This design was run with modified .lib files in place of the original ASAP7 PDK's. Gate delays, capacitances and power were changed (see the excerpt below), so these are not the results of the original ASAP7. The PDK's .lef, .gds and wire RC files are unchanged.

## config.mk

```make
export PLATFORM = asap7
export DESIGN_NAME = pipe_ctrl
export DESIGN_NICKNAME = d
export VERILOG_FILES = /design/src/rtl/pipe_ctrl.sv
export SDC_FILE = /design/constraint.sdc
export NUM_CORES = 1
export LEC_CHECK = 0
export ABC_AREA = 1
export BC_NLDM_LIB_FILES = /design/modified/asap7sc7p5t_AO_RVT_FF_nldm_211120.lib /design/modified/asap7sc7p5t_INVBUF_RVT_FF_nldm_220122.lib /design/modified/asap7sc7p5t_OA_RVT_FF_nldm_211120.lib /design/modified/asap7sc7p5t_SIMPLE_RVT_FF_nldm_211120.lib /design/modified/asap7sc7p5t_SEQ_RVT_FF_nldm_220123.lib
export BUFFER_PORTS_ARGS = -buffer_cell BUFx2_ASAP7_75t_R
export CORE_UTILIZATION = 55
export CORNER = BC
export DETAILED_ROUTE_END_ITERATION = 16
export GPL_TIMING_DRIVEN = 0
export PLACE_DENSITY_LB_ADDON = 0.25
export SLEW_MARGIN = 5
export SYNTH_ARGS = -nofsm -noshare
export SYNTH_HDL_FRONTEND = slang
export SYNTH_SLANG_ARGS = --single-unit
export TNS_END_PERCENT = 20
```

## constraint.sdc

```tcl
# times in ps, capacitances in fF
create_clock -name clk -period 460 [get_ports clk]
set_input_delay 46 -clock clk [delete_from_list [all_inputs] [get_ports clk]]
set_output_delay 46 -clock clk [all_outputs]
set_load 10 [all_outputs]
```

## src/rtl/pipe_ctrl.sv

```systemverilog
// pipe_ctrl: pipeline sequencer and hazard unit for the 5-stage RISC core.
//
// It generates the PC and runs a run/drain/done FSM. It tracks one valid
// bit per stage, detects load-use stalls, flushes on a taken branch, drains
// the pipe on HALT and counts retired instructions (saturating).
//
// Ports:
//   clk, rst         clock; asynchronous active-high reset
//   start            begin a run (honoured in IDLE or DONE only)
//   id_*             register usage and HALT flag of the instruction in ID
//   exe_*            destination, load flag and branch info of the instruction in EXE
//   pc               fetch address (registered)
//   if_id_en         IF/ID buffer load enable (combinational)
//   id_exe_bubble    force a NOP into ID/EXE (combinational)
//   flush            kill IF and ID contents (combinational)
//   valid            per-stage valid bits, [0]=IF .. [NSTAGE-1]=WB (registered)
//   retired          instructions retired since start (registered, saturating)
//   busy, done       FSM status
//
// State  | meaning
// -------+------------------------------------------------------------
// IDLE   | after reset, waiting for start
// RUN    | fetching and executing
// DRAIN  | HALT accepted, fetch stopped, pipe emptying
// DONE   | pipe empty after HALT, waiting for start
module pipe_ctrl #(
    parameter int IMW    = 4,
    parameter int RFW    = 5,
    parameter int NSTAGE = 5,
    parameter int CW     = 32,
    parameter logic [IMW-1:0] START_PC = '0
) (
    input  logic              clk,
    input  logic              rst,
    input  logic              start,
    input  logic [RFW-1:0]    id_rs1,
    input  logic [RFW-1:0]    id_rs2,
    input  logic              id_use_rs1,
    input  logic              id_use_rs2,
    input  logic              id_is_halt,
    input  logic [RFW-1:0]    exe_rd,
    input  logic              exe_is_load,
    input  logic              exe_br_taken,
    input  logic [IMW-1:0]    exe_br_tgt,
    output logic [IMW-1:0]    pc,
    output logic              if_id_en,
    output logic              id_exe_bubble,
    output logic              flush,
    output logic [NSTAGE-1:0] valid,
    output logic [CW-1:0]     retired,
    output logic              busy,
    output logic              done
);

    typedef enum logic [1:0] {
        S_IDLE  = 2'd0,
        S_RUN   = 2'd1,
        S_DRAIN = 2'd2,
        S_DONE  = 2'd3
    } state_t;

    state_t              state, state_nxt;
    logic [IMW-1:0]      pc_nxt;
    logic [NSTAGE-1:0]   valid_nxt;
    logic [CW-1:0]       retired_nxt;
    logic                br, stall, halt, ld_use;

    assign busy = (state == S_RUN) || (state == S_DRAIN);
    assign done = (state == S_DONE);

    assign ld_use = (id_use_rs1 && (id_rs1 == exe_rd)) ||
                    (id_use_rs2 && (id_rs2 == exe_rd));

    // Branch wins over stall, and both win over HALT acceptance.
    assign br    = busy && valid[2] && exe_br_taken;
    assign stall = busy && !br && valid[2] && exe_is_load &&
                   (exe_rd != '0) && valid[1] && ld_use;
    assign halt  = (state == S_RUN) && !br && !stall && valid[1] && id_is_halt;

    assign if_id_en      = busy && !stall;
    assign id_exe_bubble = stall;
    assign flush         = br;

    always_ff @(posedge clk or posedge rst) begin
        if (rst) begin
            state   <= S_IDLE;
            pc      <= START_PC;
            valid   <= '0;
            retired <= '0;
        end else begin
            state   <= state_nxt;
            pc      <= pc_nxt;
            valid   <= valid_nxt;
            retired <= retired_nxt;
        end
    end

    always_comb begin
        state_nxt   = state;
        pc_nxt      = pc;
        valid_nxt   = valid;
        retired_nxt = retired;

        if (busy && valid[NSTAGE-1] && (retired != {CW{1'b1}}))
            retired_nxt = retired + CW'(1);

        case (state)
            S_IDLE, S_DONE: begin
                if (start) begin
                    state_nxt   = S_RUN;
                    pc_nxt      = START_PC;
                    valid_nxt   = '0;
                    retired_nxt = '0;
                end
            end
            S_RUN: begin
                if (br) begin
                    // IF and ID are killed; the killed ID never reaches EXE.
                    pc_nxt                = exe_br_tgt;
                    valid_nxt[NSTAGE-1:3] = valid[NSTAGE-2:2];
                    valid_nxt[2:0]        = 3'b000;
                end else if (stall) begin
                    // IF and ID hold, a bubble enters EXE, older stages move on.
                    valid_nxt[NSTAGE-1:3] = valid[NSTAGE-2:2];
                    valid_nxt[2]          = 1'b0;
                end else if (halt) begin
                    // HALT moves to EXE; the slot fetched behind it is dropped.
                    state_nxt    = S_DRAIN;
                    valid_nxt    = {valid[NSTAGE-2:0], 1'b0};
                    valid_nxt[1] = 1'b0;
                end else begin
                    // The PC steps only once the IF slot holds a real fetch, so
                    // after start or a redirect the first address is not skipped.
                    valid_nxt = {valid[NSTAGE-2:0], 1'b1};
                    if (valid[0])
                        pc_nxt = pc + IMW'(1);
                end
            end
            S_DRAIN: begin
                valid_nxt = {valid[NSTAGE-2:0], 1'b0};
                if (valid == '0)
                    state_nxt = S_DONE;
            end
            default: state_nxt = S_IDLE;
        endcase
    end

endmodule

```

## asap7_excerpts/config.mk

```make
# Some lines of asap7/config.mk
# The design's config.mk overrides what is set with ?=.
export DONT_USE_CELLS          = *x1p*_ASAP7* *xp*_ASAP7*
export DONT_USE_CELLS          += SDF* ICG*
export PLACE_DENSITY ?= 0.60
export MIN_ROUTING_LAYER       ?= M2
export MIN_CLK_ROUTING_LAYER   ?= M4
export MAX_ROUTING_LAYER       ?= M7
```

## asap7_excerpts/tech.lef

```lef
# Some lines of asap7/lef/asap7_tech_1x_201209.lef
LAYER M2
  TYPE ROUTING ;
  DIRECTION HORIZONTAL ;
  WIDTH 0.018 ;
  PITCH 0.045 0.036 ;
END M2
LAYER M3
  TYPE ROUTING ;
  DIRECTION VERTICAL ;
  PITCH 0.036 ;
  WIDTH 0.018 ;
END M3
LAYER M4
  TYPE ROUTING ;
  DIRECTION HORIZONTAL ;
  PITCH 0.048 ;
  WIDTH 0.024 ;
END M4
LAYER M5
  TYPE ROUTING ;
  DIRECTION VERTICAL ;
  PITCH 0.048 ;
  WIDTH 0.024 ;
END M5
LAYER M6
  TYPE ROUTING ;
  DIRECTION HORIZONTAL ;
  PITCH 0.064 ;
  WIDTH 0.032 ;
END M6
LAYER M7
  TYPE ROUTING ;
  DIRECTION VERTICAL ;
  PITCH 0.064 ;
  WIDTH 0.032 ;
  TYPE ROUTING ;
  DIRECTION VERTICAL ;
END M7
# Some lines of asap7/lef/asap7sc7p5t_28_R_1x_220121a.lef
SITE asap7sc7p5t
  CLASS CORE ;
  SIZE 0.054 BY 0.270 ;
END asap7sc7p5t
```

## asap7_excerpts/setRC.tcl

```tcl
# Some lines of asap7/setRC.tcl
# kohm/um and fF/um, for estimates until the routed wires are extracted.
set_layer_rc -layer M2 -resistance 4.62311E-02 -capacitance 1.84542E-01
set_layer_rc -layer M3 -resistance 3.63251E-02 -capacitance 1.53955E-01
set_layer_rc -layer M4 -resistance 2.03083E-02 -capacitance 1.89434E-01
set_layer_rc -layer M5 -resistance 1.93005E-02 -capacitance 1.71593E-01
set_layer_rc -layer M6 -resistance 1.18619E-02 -capacitance 1.76146E-01
set_layer_rc -layer M7 -resistance 1.25311E-02 -capacitance 1.47030E-01
set_wire_rc -signal -resistance 3.23151E-02 -capacitance 1.73323E-01
set_wire_rc -clock -resistance 5.13971E-02 -capacitance 1.44549E-01
```

## asap7_excerpts/modified/cells.lib

```liberty
/* Modified .lib (not the original ASAP7 values) */
/* An excerpt, not the whole library; the values are the modified ones that the flow read. It holds,
   for a selection of cell families, the type with the most instances after synthesis of the first
   run. It also covers part of the worst setup path after layout of the first run. Delay tables are
   given for some arcs of that path, cut to the rows and columns near its slews and loads. Further
   tables are examples, with their first few index points only. All files have the units and
   conditions of the first. Everything else is left out. */
/* /design/modified/asap7sc7p5t_AO_RVT_FF_nldm_211120.lib (modified) */
library (asap7sc7p5t_AO_RVT_FF_nldm_211120) {
  delay_model : table_lookup;
  capacitive_load_unit (1,ff);
  leakage_power_unit : "1pW";
  time_unit : "1ps";
  voltage_unit : "1V";
  nom_voltage : 0.77;
  lu_table_template (delay_template_7x7_x1) {
    variable_1 : input_net_transition;
    variable_2 : total_output_net_capacitance;
  }
  cell (AO21x1_ASAP7_75t_R) {
    area : 0.08748;
    leakage_power () {
      value : 83.6554;
    }
    pin (Y) {
      direction : output;
      function : "(A1 * A2) + (B)";
    }
    pin (A1) {
      direction : input;
      capacitance : 0.601408;
    }
    pin (A2) {
      direction : input;
      capacitance : 0.615148;
    }
    pin (B) {
      direction : input;
      capacitance : 0.615429;
    }
  }
  cell (AOI21x1_ASAP7_75t_R) {
    area : 0.11664;
    pin (Y) {
      direction : output;
      function : "(!A1 * !B) + (!A2 * !B)";
      timing () {
        related_pin : "A2";
        timing_sense : negative_unate;
        timing_type : combinational;
        cell_rise (delay_template_7x7_x1) {
          index_1 ("10, 20");
          index_2 ("0.36, 0.72, 1.44, 2.88");
          values ( \
            "10.7165, 12.1101, 14.7147, 19.8179", \
            "12.965, 14.6066, 17.6158, 23.1328" \
          );
        }
      }
    }
    pin (A1) {
      direction : input;
      capacitance : 1.2026;
    }
    pin (A2) {
      direction : input;
      capacitance : 1.05708;
    }
    pin (B) {
      direction : input;
      capacitance : 1.20437;
    }
  }
}
/* /design/modified/asap7sc7p5t_INVBUF_RVT_FF_nldm_220122.lib (modified) */
library (asap7sc7p5t_INVBUF_RVT_FF_nldm_211120) {
  lu_table_template (delay_template_7x7_x1) {
    variable_1 : input_net_transition;
    variable_2 : total_output_net_capacitance;
  }
  power_lut_template (power_template_7x7_x1) {
    variable_1 : input_transition_time;
    variable_2 : total_output_net_capacitance;
  }
  cell (BUFx2_ASAP7_75t_R) {
    area : 0.0729;
    leakage_power () {
      value : 82.6297;
    }
    pin (Y) {
      direction : output;
      function : "A";
      timing () {
        related_pin : "A";
        timing_sense : positive_unate;
        timing_type : combinational;
        cell_rise (delay_template_7x7_x1) {
          index_1 ("5, 10, 20");
          index_2 ("1.44, 2.88");
          values ( \
            "15.6563, 18.4779", \
            "17.5375, 20.3519", \
            "20.8714, 23.6682" \
          );
        }
      }
    }
    pin (A) {
      direction : input;
      capacitance : 0.542419;
    }
  }
  cell (INVx1_ASAP7_75t_R) {
    area : 0.04374;
    leakage_power () {
      value : 39.4656;
    }
    pin (Y) {
      direction : output;
      function : "!A";
      timing () {
        related_pin : "A";
        timing_sense : negative_unate;
        timing_type : combinational;
        cell_rise (delay_template_7x7_x1) {
          index_1 ("10, 20, 40, 80");
          index_2 ("2.88, 5.76");
          values ( \
            "12.0847, 19.3803", \
            "15.4313, 22.7308", \
            "20.5831, 29.3843", \
            "27.7066, 39.5552" \
          );
        }
      }
      internal_power () {
        related_pin : "A";
        rise_power (power_template_7x7_x1) {
          index_1 ("5, 10");
          index_2 ("0.72, 1.44, 2.88");
          values ( \
            "0.215437, 0.221881, 0.227167", \
            "0.207429, 0.211307, 0.215232" \
          );
        }
      }
    }
    pin (A) {
      direction : input;
      capacitance : 0.895668;
    }
  }
}
/* /design/modified/asap7sc7p5t_OA_RVT_FF_nldm_211120.lib (modified) */
library (asap7sc7p5t_OA_RVT_FF_nldm_211120) {
  lu_table_template (delay_template_7x7_x1) {
    variable_1 : input_net_transition;
    variable_2 : total_output_net_capacitance;
  }
  cell (OAI21x1_ASAP7_75t_R) {
    area : 0.11664;
    leakage_power () {
      value : 85.1644;
    }
    pin (Y) {
      direction : output;
      function : "(!A1 * !A2) + (!B)";
      timing () {
        related_pin : "A1";
        timing_sense : negative_unate;
        timing_type : combinational;
        cell_fall (delay_template_7x7_x1) {
          index_1 ("40, 80");
          index_2 ("5.76, 11.52");
          values ( \
            "30.6887, 47.3882", \
            "37.4526, 56.6059" \
          );
        }
      }
    }
    pin (A1) {
      direction : input;
      capacitance : 1.23921;
    }
    pin (A2) {
      direction : input;
      capacitance : 1.07892;
    }
    pin (B) {
      direction : input;
      capacitance : 1.37889;
    }
  }
}
/* /design/modified/asap7sc7p5t_SIMPLE_RVT_FF_nldm_211120.lib (modified) */
library (asap7sc7p5t_SIMPLE_RVT_FF_nldm_250407) {
  lu_table_template (delay_template_7x7) {
    variable_1 : input_net_transition;
    variable_2 : total_output_net_capacitance;
  }
  power_lut_template (power_template_7x7) {
    variable_1 : input_transition_time;
    variable_2 : total_output_net_capacitance;
  }
  cell (AND3x1_ASAP7_75t_R) {
    area : 0.08748;
    cell_leakage_power : 127.675;
    leakage_power () {
      value : 127.675;
    }
    pin (Y) {
      direction : output;
      function : "(A * B * C)";
      timing () {
        related_pin : "A";
        timing_sense : positive_unate;
        timing_type : combinational;
        cell_rise (delay_template_7x7) {
          index_1 ("5, 10, 20");
          index_2 ("0.72, 1.44");
          values ( \
            "24.5326, 28.5198", \
            "26.4884, 30.4534", \
            "30.3653, 34.3511" \
          );
        }
      }
    }
    pin (A) {
      direction : input;
      capacitance : 0.75132;
    }
    pin (B) {
      direction : input;
      capacitance : 0.704314;
    }
    pin (C) {
      direction : input;
      capacitance : 0.74223;
    }
  }
  cell (NAND2x1_ASAP7_75t_R) {
    area : 0.08748;
    cell_leakage_power : 132.171;
    leakage_power () {
      value : 132.171;
    }
    pin (Y) {
      direction : output;
      function : "(!A) + (!B)";
      timing () {
        related_pin : "A";
        timing_sense : negative_unate;
        timing_type : combinational;
        cell_rise (delay_template_7x7) {
          index_1 ("20, 40, 80");
          index_2 ("1.44, 2.88, 5.76, 11.52");
          values ( \
            "21.008, 26.8325, 37.8262, 59.6277", \
            "27.9888, 35.578, 47.8907, 69.6925", \
            "38.1341, 48.1297, 64.2303, 89.7811" \
          );
        }
      }
      internal_power () {
        related_pin : "B";
        rise_power (power_template_7x7) {
          index_1 ("5, 10");
          index_2 ("0.72, 1.44");
          values ( \
            "0.220143, 0.240688", \
            "0.200784, 0.218608" \
          );
        }
      }
    }
    pin (A) {
      direction : input;
      capacitance : 1.1653;
    }
    pin (B) {
      direction : input;
      capacitance : 1.16699;
    }
  }
  cell (NOR2x1_ASAP7_75t_R) {
    area : 0.08748;
    cell_leakage_power : 51.8364;
    leakage_power () {
      value : 51.8364;
    }
    pin (Y) {
      direction : output;
      function : "(!A * !B)";
      timing () {
        related_pin : "B";
        timing_sense : negative_unate;
        timing_type : combinational;
        cell_rise (delay_template_7x7) {
          index_1 ("10, 20, 40, 80");
          index_2 ("1.44, 2.88, 5.76");
          values ( \
            "15.7483, 22.1203, 34.5725", \
            "19.8772, 27.3352, 39.8492", \
            "25.2267, 34.965, 50.2505", \
            "32.2799, 45.1359, 65.201" \
          );
        }
      }
    }
    pin (A) {
      direction : input;
      capacitance : 1.18749;
    }
    pin (B) {
      direction : input;
      capacitance : 1.20357;
    }
  }
  cell (OR4x1_ASAP7_75t_R) {
    area : 0.10206;
    cell_leakage_power : 114.727;
    leakage_power () {
      value : 114.727;
    }
    pin (Y) {
      direction : output;
      function : "(A) + (B) + (C) + (D)";
      timing () {
        related_pin : "A";
        timing_sense : positive_unate;
        timing_type : combinational;
        cell_rise (delay_template_7x7) {
          index_1 ("5, 10, 20");
          index_2 ("0.72, 1.44");
          values ( \
            "14.1974, 17.1288", \
            "16.226, 19.1609", \
            "19.0223, 22.0157" \
          );
        }
      }
    }
    pin (A) {
      direction : input;
      capacitance : 0.7489;
    }
    pin (B) {
      direction : input;
      capacitance : 0.699555;
    }
    pin (C) {
      direction : input;
      capacitance : 0.698061;
    }
    pin (D) {
      direction : input;
      capacitance : 0.718705;
    }
  }
  cell (TIEHIx1_ASAP7_75t_R) {
    area : 0.04374;
    cell_leakage_power : 1.76429;
    leakage_power () {
      value : 1.76429;
    }
    pin (H) {
      direction : output;
      function : "1";
    }
  }
  cell (XNOR2x2_ASAP7_75t_R) {
    area : 0.16038;
    cell_leakage_power : 213.024;
    leakage_power () {
      value : 213.024;
    }
    pin (Y) {
      direction : output;
      function : "(A * B) + (!A * !B)";
      timing () {
        related_pin : "A";
        timing_sense : non_unate;
        timing_type : combinational;
        cell_rise (delay_template_7x7) {
          index_1 ("5, 10");
          index_2 ("1.44, 2.88, 5.76");
          values ( \
            "26.1265, 28.9834, 34.1126", \
            "27.5823, 30.446, 35.5701" \
          );
        }
      }
    }
    pin (A) {
      direction : input;
      capacitance : 1.53678;
    }
    pin (B) {
      direction : input;
      capacitance : 1.44036;
    }
  }
}
/* /design/modified/asap7sc7p5t_SEQ_RVT_FF_nldm_220123.lib (modified) */
library (asap7sc7p5t_SEQ_RVT_FF_nldm_220123) {
  lu_table_template (delay_template_7x7) {
    variable_1 : input_net_transition;
    variable_2 : total_output_net_capacitance;
  }
  power_lut_template (passive_power_template_7x1) {
    variable_1 : input_transition_time;
  }
  cell (DFFASRHQNx1_ASAP7_75t_R) {
    area : 0.37908;
    leakage_power () {
      value : 200.205;
    }
    pin (QN) {
      direction : output;
      function : "IQN";
      timing () {
        related_pin : "CLK";
        timing_sense : non_unate;
        timing_type : rising_edge;
        cell_rise (delay_template_7x7) {
          index_1 ("20, 40, 80");
          index_2 ("1.44, 2.88, 5.76");
          values ( \
            "42.0266, 47.5086, 56.6069", \
            "45.7177, 51.2012, 60.2988", \
            "50.5588, 56.0389, 65.131" \
          );
        }
      }
    }
    pin (CLK) {
      direction : input;
      capacitance : 0.588688;
      internal_power () {
        when : "(!D * !RESETN * !SETN * !QN)";
        rise_power (passive_power_template_7x1) {
          index_1 ("5, 10");
          values ( \
            "0.45492, 0.448338" \
          );
        }
      }
    }
    pin (D) {
      direction : input;
      capacitance : 0.729412;
    }
    pin (RESETN) {
      direction : input;
      capacitance : 0.939404;
    }
    pin (SETN) {
      direction : input;
      capacitance : 1.36242;
    }
    ff (IQN,IQNN) {
      clear : "!SETN";
      clocked_on : "CLK";
      next_state : "!D";
      preset : "!RESETN";
    }
  }
}
```

(results with the modified .lib)
== Yosys cells after proc, flatten, opt, wreduce, memory -nomap -nowiden ==
Cells that the tools add are included.

* Output and inout port bits: 46
* Word-level logic and storage cells: 71
* Input port bits: 27
* Register bits: 43

* Reductions and logical operators: 29
* Eq/ne operators: 14
* Multiplexer cells: 21
* Add/subtract/negate cells: 2

{| class="wikitable"
|+ Operators with widths
! kind !! number
|-
| 32-bit two-way mux || 3
|-
| 32-bit by 1-bit adder with 32-bit output (second input constant) || 1
|-
| 32-bit != test (second input constant) || 1
|-
| 4-bit two-way mux || 5
|-
| 1-bit logical AND || 17
|-
| 5-bit case mux with 3 select lines || 1
|-
| 2-bit two-way mux || 7
|-
| 5-bit == test || 2
|-
| 5-bit AND reduction || 2
|-
| 3-bit != test (second input constant) || 3
|-
| 2-bit != test (second input constant) || 4
|-
| 4-bit case mux with 2 select lines || 1
|-
| 2-bit case mux with 3 select lines || 1
|-
| 5-bit logical NOT || 1
|-
| 5-bit two-way mux || 1
|-
| 5-bit nonzero test || 1
|-
| 4-bit by 1-bit adder with 4-bit output (second input constant) || 1
|-
| 2-bit == test (second input constant) || 2
|-
| 3-bit two-way mux || 1
|-
| 2-bit by 1-bit == test with 1-bit output (second input constant) || 1
|-
| 1-bit logical NOT || 2
|-
| 2-bit logical NOT || 1
|-
| 1-bit logical OR || 2
|-
| 2-bit by 1-bit != test with 1-bit output (second input constant) || 1
|-
| 4 further kinds || 4
|}

== Logic depth before layout (Yosys ltp) ==
Gate-level depths: netlist of the first run.

* Depth in word-level cells: 19
* Mapped depth: 12

== Least setup slack after synthesis of the first run ==
Ideal clock, no wire load.

* Path type: flip-flop to flip-flop
* Start: reg state[0]
* End: reg pc[3]
* Clock period less this slack: 415.5 ps
* Buffers on the path: 0
* Stages on the path, launching flop included: 11
* Data required time: 445.0 ps
* Arrival time: 400.4 ps
* Setup slack: 44.5 ps
* Cells stage by stage: DFFASRHQNx1 > NAND2x2 > NAND2x2 > AND2x4 > NAND2x2 > AOI21x1 > AOI21x1 > NAND2x2 > AOI21x1 > NAND2x1 > NAND2x1

* Longest elaborated chain between the ends: 17
* Elaborated cells on any way between the ends: 28
* Those cells by class: eq/ne (7); mux (2); reduce/logical (19)

{| class="wikitable"
|+ Ends and longest elaborated chain
! what !! RTL line !! source
|-
| start: declaration || 62 || <nowiki>state_t state, state_nxt;</nowiki>
|-
| start signal: assignment || 91 || <nowiki>state <= state_nxt;</nowiki>
|-
| 2-bit by 1-bit == test with 1-bit output or 2-bit == test (tied branches) || 68 || <nowiki>assign busy = (state == S_RUN) || (state == S_DRAIN);</nowiki>
|-
| 1-bit logical OR (*) || 68 ||
|-
| net busy || 51 || <nowiki>output logic busy,</nowiki>
|-
| 1-bit logical AND (2 in series) || 75 || <nowiki>assign br = busy && valid[2] && exe_br_taken;</nowiki>
|-
| 1-bit logical NOT || 76 || <nowiki>assign stall = busy && !br && valid[2] && exe_is_load &&</nowiki>
|-
| 1-bit logical AND (*) (4 in series) || 76 ||
|-
| 1-bit logical AND (*) (2 in series) || 77 || <nowiki>(exe_rd != '0) && valid[1] && ld_use;</nowiki>
|-
| net id_exe_bubble || 47 || <nowiki>output logic id_exe_bubble,</nowiki>
|-
| 1-bit logical NOT || 78 || <nowiki>assign halt = (state == S_RUN) && !br && !stall && valid[1] && id_is_halt;</nowiki>
|-
| 1-bit logical AND (3 in series) || 78 ||
|-
| 3-bit != test (no line) || -- ||
|-
| 5-bit AND reduction (no line) (*) || -- ||
|-
| end signal: assignment || 92 || <nowiki>pc <= pc_nxt;</nowiki>
|-
| end: declaration || 45 || <nowiki>output logic [IMW-1:0] pc,</nowiki>
|}

The timed path passes the listed nets; every way through them passes the cells marked *.
A chain may end at the register's enable or synchronous reset.

== Worst setup path after layout of the first run ==
* Start: reg retired[3]
* End: reg retired[21]

* Longest elaborated chain between the ends: 5
* Elaborated cells on any way between the ends: 6
* Those cells by class: add/sub (1); eq/ne (1); mux (3); reduce/logical (1)

{| class="wikitable"
|+ Ends and longest elaborated chain
! what !! RTL line !! source
|-
| start: declaration || 50 || <nowiki>output logic [CW-1:0] retired,</nowiki>
|-
| start signal: assignment || 94 || <nowiki>retired <= retired_nxt;</nowiki>
|-
| parallel branches: the longest is 2 deep, another holds 32-bit by 1-bit adder with 32-bit output || -- ||
|-
| 32-bit two-way mux (*) || 104 || <nowiki>if (busy && valid[NSTAGE-1] && (retired != {CW{1'b1}}))</nowiki>
|-
| 32-bit two-way mux || 109 || <nowiki>if (start) begin</nowiki>
|-
| 32-bit two-way mux (*) || 107 || <nowiki>case (state)</nowiki>
|-
| net retired_nxt[21] || 65 || <nowiki>logic [CW-1:0] retired_nxt;</nowiki>
|}

Mark *: on every way through the listed nets, which the timed path passes.

== Use of the excerpt's cells after synthesis of the first run ==
{| class="wikitable"
|+ Instances and area
! cell type !! number !! area (um^2)
|-
| INVx1 || 91 || 3.980
|-
| NAND2x1 || 47 || 4.112
|-
| DFFASRHQNx1 || 43 || 16.300
|-
| NOR2x1 || 43 || 3.762
|-
| AO21x1 || 20 || 1.750
|-
| OAI21x1 || 17 || 1.983
|-
| AOI21x1 || 16 || 1.866
|-
| AND3x1 || 9 || 0.787
|-
| XNOR2x2 || 4 || 0.642
|-
| OR4x1 || 3 || 0.306
|-
| BUFx2 || 3 || 0.219
|-
| TIEHIx1 || 1 || 0.044
|-
| other types (16) || 63 || 7.946
|-
| all cells || 360 || 43.696
|}

== Cell delays on the worst setup path of the routed design of the first run ==
Extracted parasitics: loads include the wires, and delays are computed at the effective capacitance, not at the whole load.

* Path type: flip-flop to flip-flop
* Clock arrival at the launching flip-flop: 54.0 ps

{| class="wikitable"
|+ Arcs
! cell type !! pins !! transitions !! input wire delay (ps) !! input transition (ps) !! fanout !! load capacitance (fF) !! cell delay (ps)
|-
| DFFASRHQNx1 || CLK->QN || rise->rise || 0.0 || 45.6 || 3 || 3.03 || 52.3
|-
| NOR2x1 || A->Y || rise->fall || 0.2 || 26.9 || 3 || 2.89 || 31.0
|-
| NAND2x1 || A->Y || fall->rise || 0.2 || 37.1 || 3 || 3.40 || 36.3
|-
| NOR2x1 || A->Y || rise->fall || 0.6 || 44.4 || 3 || 3.08 || 38.6
|-
| NAND2x1 || A->Y || fall->rise || 0.4 || 45.4 || 2 || 2.54 || 35.3
|-
| OAI21x1 || A1->Y || rise->fall || 0.3 || 40.2 || 9 || 11.46 || 45.8
|-
| INVx2 || A->Y || fall->rise || 2.2 || 81.8 || 5 || 4.72 || 24.5
|-
| NAND2x1 || B->Y || rise->fall || 0.2 || 31.9 || 3 || 3.36 || 24.5
|-
| NOR2x1 || B->Y || fall->rise || 0.1 || 33.3 || 3 || 3.46 || 35.2
|-
| NAND2x1 || B->Y || rise->fall || 0.3 || 48.5 || 1 || 0.92 || 14.7
|-
| INVx1 || A->Y || fall->rise || 0.0 || 20.3 || 3 || 3.58 || 17.2
|-
| NAND2x1 || B->Y || rise->fall || 0.2 || 24.6 || 1 || 1.17 || 13.6
|-
| AOI21x1 || A2->Y || fall->rise || 0.1 || 17.4 || 1 || 0.79 || 14.2
|}

* Arrival time: 441.9 ps
* Data required time: 498.7 ps
* Setup slack: 56.8 ps

(results with the modified .lib)
==> flow_summary.json, run 1 <==
{
  "grt_overflow": 0,
  "p_int_uw": 291.8,
  "root_buffer": "BUFx2",
  "wl_per_cell_um": 1.451,
  "vdd_drop_max_uv": 2841,
  "leakagePower_uw": 0.03294,
  "synth_warnings": 1,
  "cp_top_family": "simple AND/OR/NAND/NOR gates",
  "grt_pass1_vias": 3248,
  "fin_util_pct": 70.67,
  "crit_path_end_kind": "register",
  "layout_min_cycle_time_ps": 403.2,
  "netlist_area_sq_um": 43.70,
  "slowest_delay_ps": 52,
  "maxCapViolCount": 0,
  "top_layer_used": "M5",
  "die_area_sq_um": 119.1,
  "crit_path_frequent_cell": "NAND2x1",
  "initial_utilization_pct": 57.11,
  "seqPwrFrac_pct": 29.3,
  "numCtsBuffers": 5,
  "clk_pin_slew_ps": 46,
  "insertion_delay_ps": 55,
  "status": "finished, final reports clean",
  "cts_tree": "built",
  "design_area_sq_um": 54.08,
  "htreeDepth": 2,
  "core_sq_um": 76.52,
  "rsz0062_at_grt": "false",
  "drive_gt1_share_pct": 26.65,
  "netSwitchingFraction_pct": 48.61,
  "routabilityCongestion": 0.5502,
  "via_count": 3229,
  "hp-class": "in -> async",
  "synth_ff_type": "DFFASRHQNx1",
  "drc": 0,
  "synth_cells": 360,
  "critPathSlowestCell": "DFFASRHQNx1",
  "num_rows": 32,
  "dieHeight_um": 10.91,
  "dpl.cell_count": 540,
  "yosysSeqAreaShare_pct": 37.30,
  "m4WireLength_um": 66,
  "drt_iter0_drc": 78,
  "slew_viol_final": 0,
  "antenna_cells": 0,
  "crit_chain": "NOR2x1, NAND2x1, NOR2x1, NAND2x1, OAI21x1, INVx2, NAND2x1, NOR2x1, NAND2x1, INVx1, NAND2x1, AOI21x1",
  "max-slew-margin-rel_pct": 67.82,
  "syn2layout_area_growth_pct": 23.76,
  "critPathBufInv": 2,
  "placed_cell_area_sq_um": 53.20,
  "ctsHoldBuffers": 0,
  "arrival_ps": 442,
  "tightestPinTransition_ps": 103.0,
  "clkPwrFrac_pct": 16.3,
  "wl_m3_um": 405,
  "layout.nets": 510,
  "worstSetupPathType": "reg -> reg",
  "die_w_um": 10.91,
  "hold_viol_final": 0,
  "cts_setup_buffers": 0,
  "holdWs_ps": 7.554,
  "post-dp-hpwl_um": 682.6,
  "m2_length_um": 295,
  "async_flop_share_pct": 100.0,
  "io_buffers": 72,
  "cts-resized-gates": 0,
  "setup_violations": 0,
  "p_sw_uw": 276.1,
  "timing.final.crit_share_pct": 87.65,
  "ant_nets": 0,
  "nFillCells": 433,
  "fmax_ghz": 2.480,
  "multiInputGateArea_sq_um": 23.02,
  "start_kind": "register",
  "pwr-share-comb_pct": 54.3,
  "avgSynthCellArea_sq_um": 0.1214,
  "cts_sinks": 43,
  "fin_cells": 548,
  "synth-seq-cells": 43,
  "cts_buffer_depth": 2,
  "grt_max_degree": 20,
  "cp_max_fo": 9,
  "drt_wl_total_um": 795,
  "p_per_area_nw_per_um2": 10500,
  "regArea_sq_um": 16.30,
  "avgViaCountPerCell": 5.892,
  "io_pins": 73,
  "grt_util_all_layers_pct": 8.557,
  "worstPathRequired_ps": 499,
  "clock_skew_ps": 7.089,
  "yosys.cell_types.count": 28,
  "dr.pass1.iters": 4,
  "grt_pass1_wl_um": 1372,
  "setup_tns_ps": 0
}
-- cell type report --
cell class | count | area share (%)
sequential | 43 | 30.14
inverter | 93 | 7.603
clock buffer | 6 | 1.267
multi-input combinational | 220 | 42.57
tap | 64 | 3.451
buffer | 3 | 0.4044
clock inverter | 2 | 0.3505
tie | 43 | 3.478
timing repair buffer | 74 | 10.73
-- Yosys cell counts (3+ instances only) --
cell type	instances	area, sq um
AND2x2	7	0.6124
AND3x1	9	0.7873
AO21x1	20	1.750
AOI211x1	5	0.8748
AOI21x1	16	1.866
BUFx2	3	0.2187
DFFASRHQNx1	43	16.30
INVx1	91	3.980
NAND2x1	47	4.112
NAND2x2	4	0.5832
NAND3x1	9	1.443
NOR2x1	43	3.762
OA211x2	12	1.400
OA21x2	10	1.021
OAI21x1	17	1.983
OAI22x1	3	0.4374
OR4x1	3	0.3062
XNOR2x2	4	0.6415
XOR2x2	3	0.4811
-- through the flow --
step | setup slack [ps] | total power [uW]
after floorplan | 44.53 | 435.2
after global placement | 67.80 | 475.3
after detailed placement | 65.86 | 480.2
after CTS | 57.18 | 570.1
after global routing | 39.75 | 586.1
final | 56.80 | 568.0
-- layer usage --
| layer | up-vias | global-route usage, % |
|---|---|---|
| M7 | - | 0 |
| M6 | 0 | 0 |
| M5 | 0 | 2.396 |
| M4 | 34 | 3.343 |
| M3 | 163 | 18.23 |
| M2 | 1711 | 17.67 |
| M1 | 1321 | - |
-- power groups by stage --
| stage | Combinational (uW) | Sequential, uW | Clock [uW] |
|---|---|---|---|
| 6_report | 309 | 167 | 92.8 |
| 3_3_place_gp | 305 | 170 | 0 |
| 3_5_place_dp | 310 | 170 | 0 |
| 2_1_floorplan | 267 | 168 | 0 |
| 5_1_grt | 321 | 168 | 97.4 |
| 4_1_cts | 310 | 167 | 93.5 |
-- final timing paths --
| path | cells after the start | slack, ps | end | from |
|---|---|---|---|---|
| min in group clk | 4 | 26 | state[0] | id_is_halt |
| hold / removal | 2 | 8 | retired[31] | rst |
| hold reg to reg | 1 | 45 | retired[31] | retired[31] |
| setup / recovery | 12 | 57 | retired[21] | retired[3] |
| max in group asynchronous | 3 | 384 | retired[12] | rst |
| setup reg to reg | 12 | 57 | retired[21] | retired[3] |
-- registers in the layout, indices dropped and copies added (netlist names) --
signal	cells
retired	32
valid	5
pc	4
state	2
-- cells in the final DEF, fill, tap and decap left out, types with 2 or more instances in the layout --
cell,netlist,layout
XNOR2x2,4,4
AOI21x1,16,16
XOR2x2,3,3
OR3x1,2,2
AO21x1,20,20
AND3x1,9,9
OA211x2,12,12
AND2x2,7,7
BUFx2,3,80
DFFASRHQNx1,43,43
OR4x1,3,3
INVx1,91,91
BUFx16f,0,2
OAI21x1,17,17
AOI211x1,5,5
OAI22x1,3,3
OA21x2,10,10
NAND3x1,9,9
NAND2x2,4,4
NAND2x1,47,47
AND4x1,2,2
NOR2x1,43,43
TIEHIx1,1,43
-- kinds of logic (layout without fill, tap and decap cells) --
logic type                Yosys count  in the layout  share of synthesized area, %
DFF                                43             43                         37.30
buffers and inverters              96            178                         9.910
xor gates and xnor gates            7              7                         2.569
and+or+nand+nor                   129            129                         28.46
AOI/OAI and AO/OA                  84             84                         21.65
other                               1             43                        0.1001
Note: power is estimated with default switching activity, not from simulation.
==> run 2: changes to the inputs <==
Settings changed: CORE_ASPECT_RATIO from default to 0.75.
(results with the modified .lib)
==> run 2 against run 1 <==
Effect of this change: clock skew grew 0.13 ps; non-clock buffer count is the same; clock-buffer cell count is the same; core utilization shrank 1.7 points; largest cell class unchanged.
==> flow_summary.json, run 2 (synthesized netlist as in run 1, its figures left out) <==
{
  "numCtsBuffers": 5,
  "initial_utilization_pct": 56.33,
  "num_rows": 28,
  "tightestPinTransition_ps": 100.3,
  "p_per_area_nw_per_um2": 10200,
  "syn2layout_area_growth_pct": 22.52,
  "maxCapViolCount": 0,
  "cts_setup_buffers": 0,
  "status": "finished, final reports clean",
  "setup_tns_ps": 0,
  "holdWs_ps": 12.94,
  "design_area_sq_um": 53.54,
  "post-dp-hpwl_um": 684.3,
  "clock_skew_ps": 7.223,
  "vdd_drop_max_uv": 3631,
  "max-slew-margin-rel_pct": 68.66,
  "die_w_um": 12.29,
  "slew_viol_final": 0,
  "pre_cts_ws_ps": 61.88,
  "insertion_delay_ps": 52,
  "cts_sinks": 43,
  "rsz0062_at_grt": "false",
  "grt_pass1_wl_um": 1339,
  "largest_reg_flops": 32,
  "cp_max_fo": 9,
  "reg_top3": "retired: 32 flops, valid: 5 flops, pc: 4 flops",
  "grt_overflow": 0,
  "dieHeight_um": 9.719,
  "grt_pass1_vias": 3212,
  "layout_min_cycle_time_ps": 403.5,
  "drc": 0,
  "die_area_sq_um": 119.5,
  "leakagePower_uw": 0.03259,
  "via_count": 3287,
  "ctsHoldBuffers": 0,
  "io_pins": 73,
  "regMostFlops": "retired",
  "fmax_ghz": 2.478,
  "r2r_start": "retired[3]",
  "arrival_ps": 442,
  "root_buffer": "BUFx2",
  "fin_util_pct": 69.02,
  "final_cell_mix": "91 x INVx1, 80 x BUFx2, 47 x NAND2x1",
  "worst_slack_ps": 56.49,
  "r2r_cells": 12,
  "avgViaCountPerCell": 6.087,
  "grt_util_all_layers_pct": 8.366,
  "ant_nets": 0,
  "wl_per_cell_um": 1.494,
  "drt_wl_total_um": 807,
  "setup_violations": 0,
  "clk_pin_slew_ps": 40,
  "cts_buffer_depth": 2,
  "mostFrequentLayoutCell": "INVx1",
  "hp-class": "in -> async",
  "grt_max_degree": 20,
  "r2r_slack_ps": 56,
  "dr.pass1.iters": 4,
  "routabilityCongestion": 0.5863,
  "timing.final.crit_share_pct": 87.72,
  "htreeDepth": 2,
  "drt_iter0_drc": 31,
  "io_buffers": 72,
  "hold_viol_final": 0,
  "placed_cell_area_sq_um": 52.94,
  "start_kind": "register",
  "layout.nets": 510,
  "crit_path_end_kind": "register",
  "antenna_cells": 0,
  "worstPathRequired_ps": 498,
  "cts-resized-gates": 0,
  "r2r_end": "retired[20]",
  "drive_gt1_share_pct": 26.65,
  "core_sq_um": 77.57,
  "cts_tree": "built",
  "worstSetupPathType": "reg -> reg"
}
[run 2: report_power, final]
group          switching [uW]  internal, uW  total [uW]
sequential               17.5           149         166
combinational             200           108         308
clock                    52.6          19.8        72.4
total                     270           277         546
[run 2: stage by stage]
step,std cells,total power [uW]
floorplan,402,435.2
global placement,530,475.3
detailed placement,532,478.8
CTS,540,548.0
global route,540,563.7
finish,540,546.3
[run 2: worst max path at each step]
stage               slack, ps   startpoint  cells after the start     endpoint
floorplan                  45     state[0]                     10        pc[3]
global placement           65  retired[19]                     12  retired[20]
detailed placement         62  retired[19]                     12  retired[20]
CTS                        55  retired[19]                     12  retired[20]
global route               37  retired[19]                     12  retired[20]
finish                     56   retired[3]                     12  retired[20]
[run 2: cell type report]
type                       count  area (sq um)
tie                           43         1.881
clock buffer                   6        0.4666
timing repair buffer          74         5.774
inverter                      93         4.112
clock inverter                 2        0.1312
fill                         464         24.03
sequential                    43         16.30
buffer                         3        0.2187
tap                           56         1.633
multi-input combinational    220         23.02
[run 2: routing by layer]
layer  up-vias  GRT usage [%]  wire length (um)
M7           -              0                 0
M6           0              0                 0
M5           0          2.368                27
M4          42          3.429                97
M3         174          16.28               383
M2        1750          18.83               299
M1        1321              -                 -
[run 2: critical path, cell delays in order, from the launching register on]
cell and delay [ps]:
DFFASRHQNx1 51, NOR2x1 31, NAND2x1 36, NOR2x1 38, NAND2x1 34, OAI21x1 46, INVx2 25, NAND2x1 25
NOR2x1 36, NAND2x1 15, INVx1 18, OAI21x1 14, NOR2x1 17
==> run 3: changes to the inputs <==
Settings changed: PLACE_DENSITY from default to 0.79, PLACE_DENSITY_LB_ADDON 0.25 to default.
(results with the modified .lib)
==> run 3 against run 2 <==
Effect of this change: maximum frequency down 1.2%; register-to-register slack got worse by 5 ps; first-iteration DRC count rose by 61%; largest cell class unchanged.
==> flow_summary.json, run 3 (synthesized netlist as in run 1, its figures left out) <==
{
  "fin_util_pct": 69.12,
  "ctsHoldBuffers": 0,
  "grt_overflow": 0,
  "pre_cts_ws_ps": 61.68,
  "wl_m3_um": 389,
  "start_kind": "register",
  "grt_pass1_vias": 3177,
  "r2r_end": "retired[20]",
  "core_sq_um": 77.57,
  "cts_sinks": 43,
  "via_count": 3310,
  "slew_viol_final": 0,
  "final_cell_mix": "91 x INVx1, 80 x BUFx2, 47 x NAND2x1",
  "hold_viol_final": 0,
  "die_area_sq_um": 119.5,
  "drc": 0,
  "maxCapViolCount": 0,
  "mostFrequentLayoutCell": "INVx1",
  "p_per_area_nw_per_um2": 10360,
  "numCtsBuffers": 5,
  "holdWs_ps": 18.91,
  "htreeDepth": 2,
  "p_total_uw": 555.4,
  "leakagePower_uw": 0.03267,
  "io_buffers": 72,
  "setup_violations": 0,
  "drive_gt1_share_pct": 26.65,
  "nFillCells": 435,
  "cts_tree": "built",
  "cts_setup_buffers": 0,
  "seqPwrFrac_pct": 29.8,
  "clk_pin_slew_ps": 42,
  "max-slew-margin-rel_pct": 63.26,
  "layout.nets": 510,
  "p_int_uw": 283.9,
  "reg_top3": "retired: 32 flops, valid: 5 flops, pc: 4 flops",
  "status": "finished, final reports clean",
  "slowest_delay_ps": 56,
  "r2r_start": "retired[19]",
  "multiInputGateArea_sq_um": 23.02,
  "grt_util_all_layers_pct": 8.771,
  "r2r_cells": 12,
  "worstSetupPathType": "reg -> reg",
  "m4WireLength_um": 99,
  "timing.final.crit_share_pct": 88.78,
  "r2r_slack_ps": 52,
  "rsz0062_at_grt": "false",
  "largest_reg_flops": 32,
  "syn2layout_area_growth_pct": 22.69,
  "layout_min_cycle_time_ps": 408.4,
  "p_sw_uw": 271.5,
  "arrival_ps": 451,
  "num_rows": 28,
  "hp-class": "in -> async",
  "tightestPinTransition_ps": 117.6,
  "cts-resized-gates": 0,
  "drt_wl_total_um": 838,
  "grt_max_degree": 20,
  "fmax_ghz": 2.449,
  "die_w_um": 12.29,
  "critPathSlowestCell": "DFFASRHQNx1",
  "netSwitchingFraction_pct": 48.88,
  "grt_pass1_wl_um": 1403,
  "pwr-share-comb_pct": 55.7,
  "antenna_cells": 0,
  "initial_utilization_pct": 56.33,
  "top_layer_used": "M5",
  "dieHeight_um": 9.719,
  "regMostFlops": "retired",
  "m2_length_um": 322,
  "post-dp-hpwl_um": 695.4,
  "crit_path_end_kind": "register",
  "cp_max_fo": 9,
  "regArea_sq_um": 16.30,
  "setup_tns_ps": 0,
  "root_buffer": "BUFx2",
  "io_pins": 73,
  "worstPathRequired_ps": 502,
  "vdd_drop_max_uv": 3444,
  "insertion_delay_ps": 53,
  "routabilityCongestion": 0.5779,
  "worst_slack_ps": 51.61,
  "crit_chain": "NOR2x2, NAND2x1, NOR2x1, NAND2x1, OAI21x1, INVx2, NAND2x1, NOR2x1, NAND2x1, INVx1, OAI21x1, NOR2x1",
  "avgViaCountPerCell": 6.130,
  "drt_iter0_drc": 50,
  "clkPwrFrac_pct": 14.5,
  "cts_buffer_depth": 2,
  "wl_per_cell_um": 1.552,
  "ant_nets": 0,
  "dr.pass1.iters": 3,
  "clock_skew_ps": 6.982,
  "crit_path_frequent_cell": "NAND2x1"
}
run 3: final cells by class:
| cell class | count | area share, % |
|---|---|---|
| buffer | 3 | 0.4079 |
| clock buffer | 7 | 1.224 |
| clock inverter | 1 | 0.1360 |
| inverter | 93 | 7.669 |
| multi-input combinational | 220 | 42.94 |
| sequential | 43 | 30.41 |
| tap | 56 | 3.046 |
| tie | 43 | 3.508 |
| timing repair buffer | 74 | 10.66 |
run 3: worst max-delay path by stage:
stage | start | to | slack (ps) | cells after the start
2_1_floorplan | state[0] | pc[3] | 45 | 10
3_3_place_gp | retired[19] | retired[20] | 65 | 12
3_5_place_dp | retired[19] | retired[20] | 62 | 12
4_1_cts | retired[19] | retired[20] | 55 | 12
5_1_grt | retired[19] | retired[20] | 36 | 12
6_report | retired[19] | retired[20] | 52 | 12
run 3: per-layer routing:
metal	global-route usage (%)	vias up
M1	-	1321
M2	20.43	1759
M3	16.43	195
M4	3.933	35
M5	2.265	0
M6	0	0
M7	0	-
run 3: worst max-delay path: cells and delay by family (launching register included):
| family | cells | cell delay (ps) |
|---|---|---|
| buf+inv | 2 | 42 |
| simple gates | 8 | 235 |
| compound gates | 2 | 60 |
| flops | 1 | 56 |
run 3: power groups by stage:
stage	Combinational (uW)	Clock, uW	Sequential (uW)
final	310	80.3	166
after global routing	321	84.9	166
after CTS	310	81.5	166
after detailed placement	310	0	170
after global placement	306	0	170
after floorplan	267	0	168
run 3: metrics by stage:
step | instances | area [sq um]
final | 540 | 53.61
after global routing | 540 | 53.61
after floorplan | 402 | 45.53
after CTS | 540 | 53.61
after detailed placement | 532 | 52.88
after global placement | 530 | 52.42
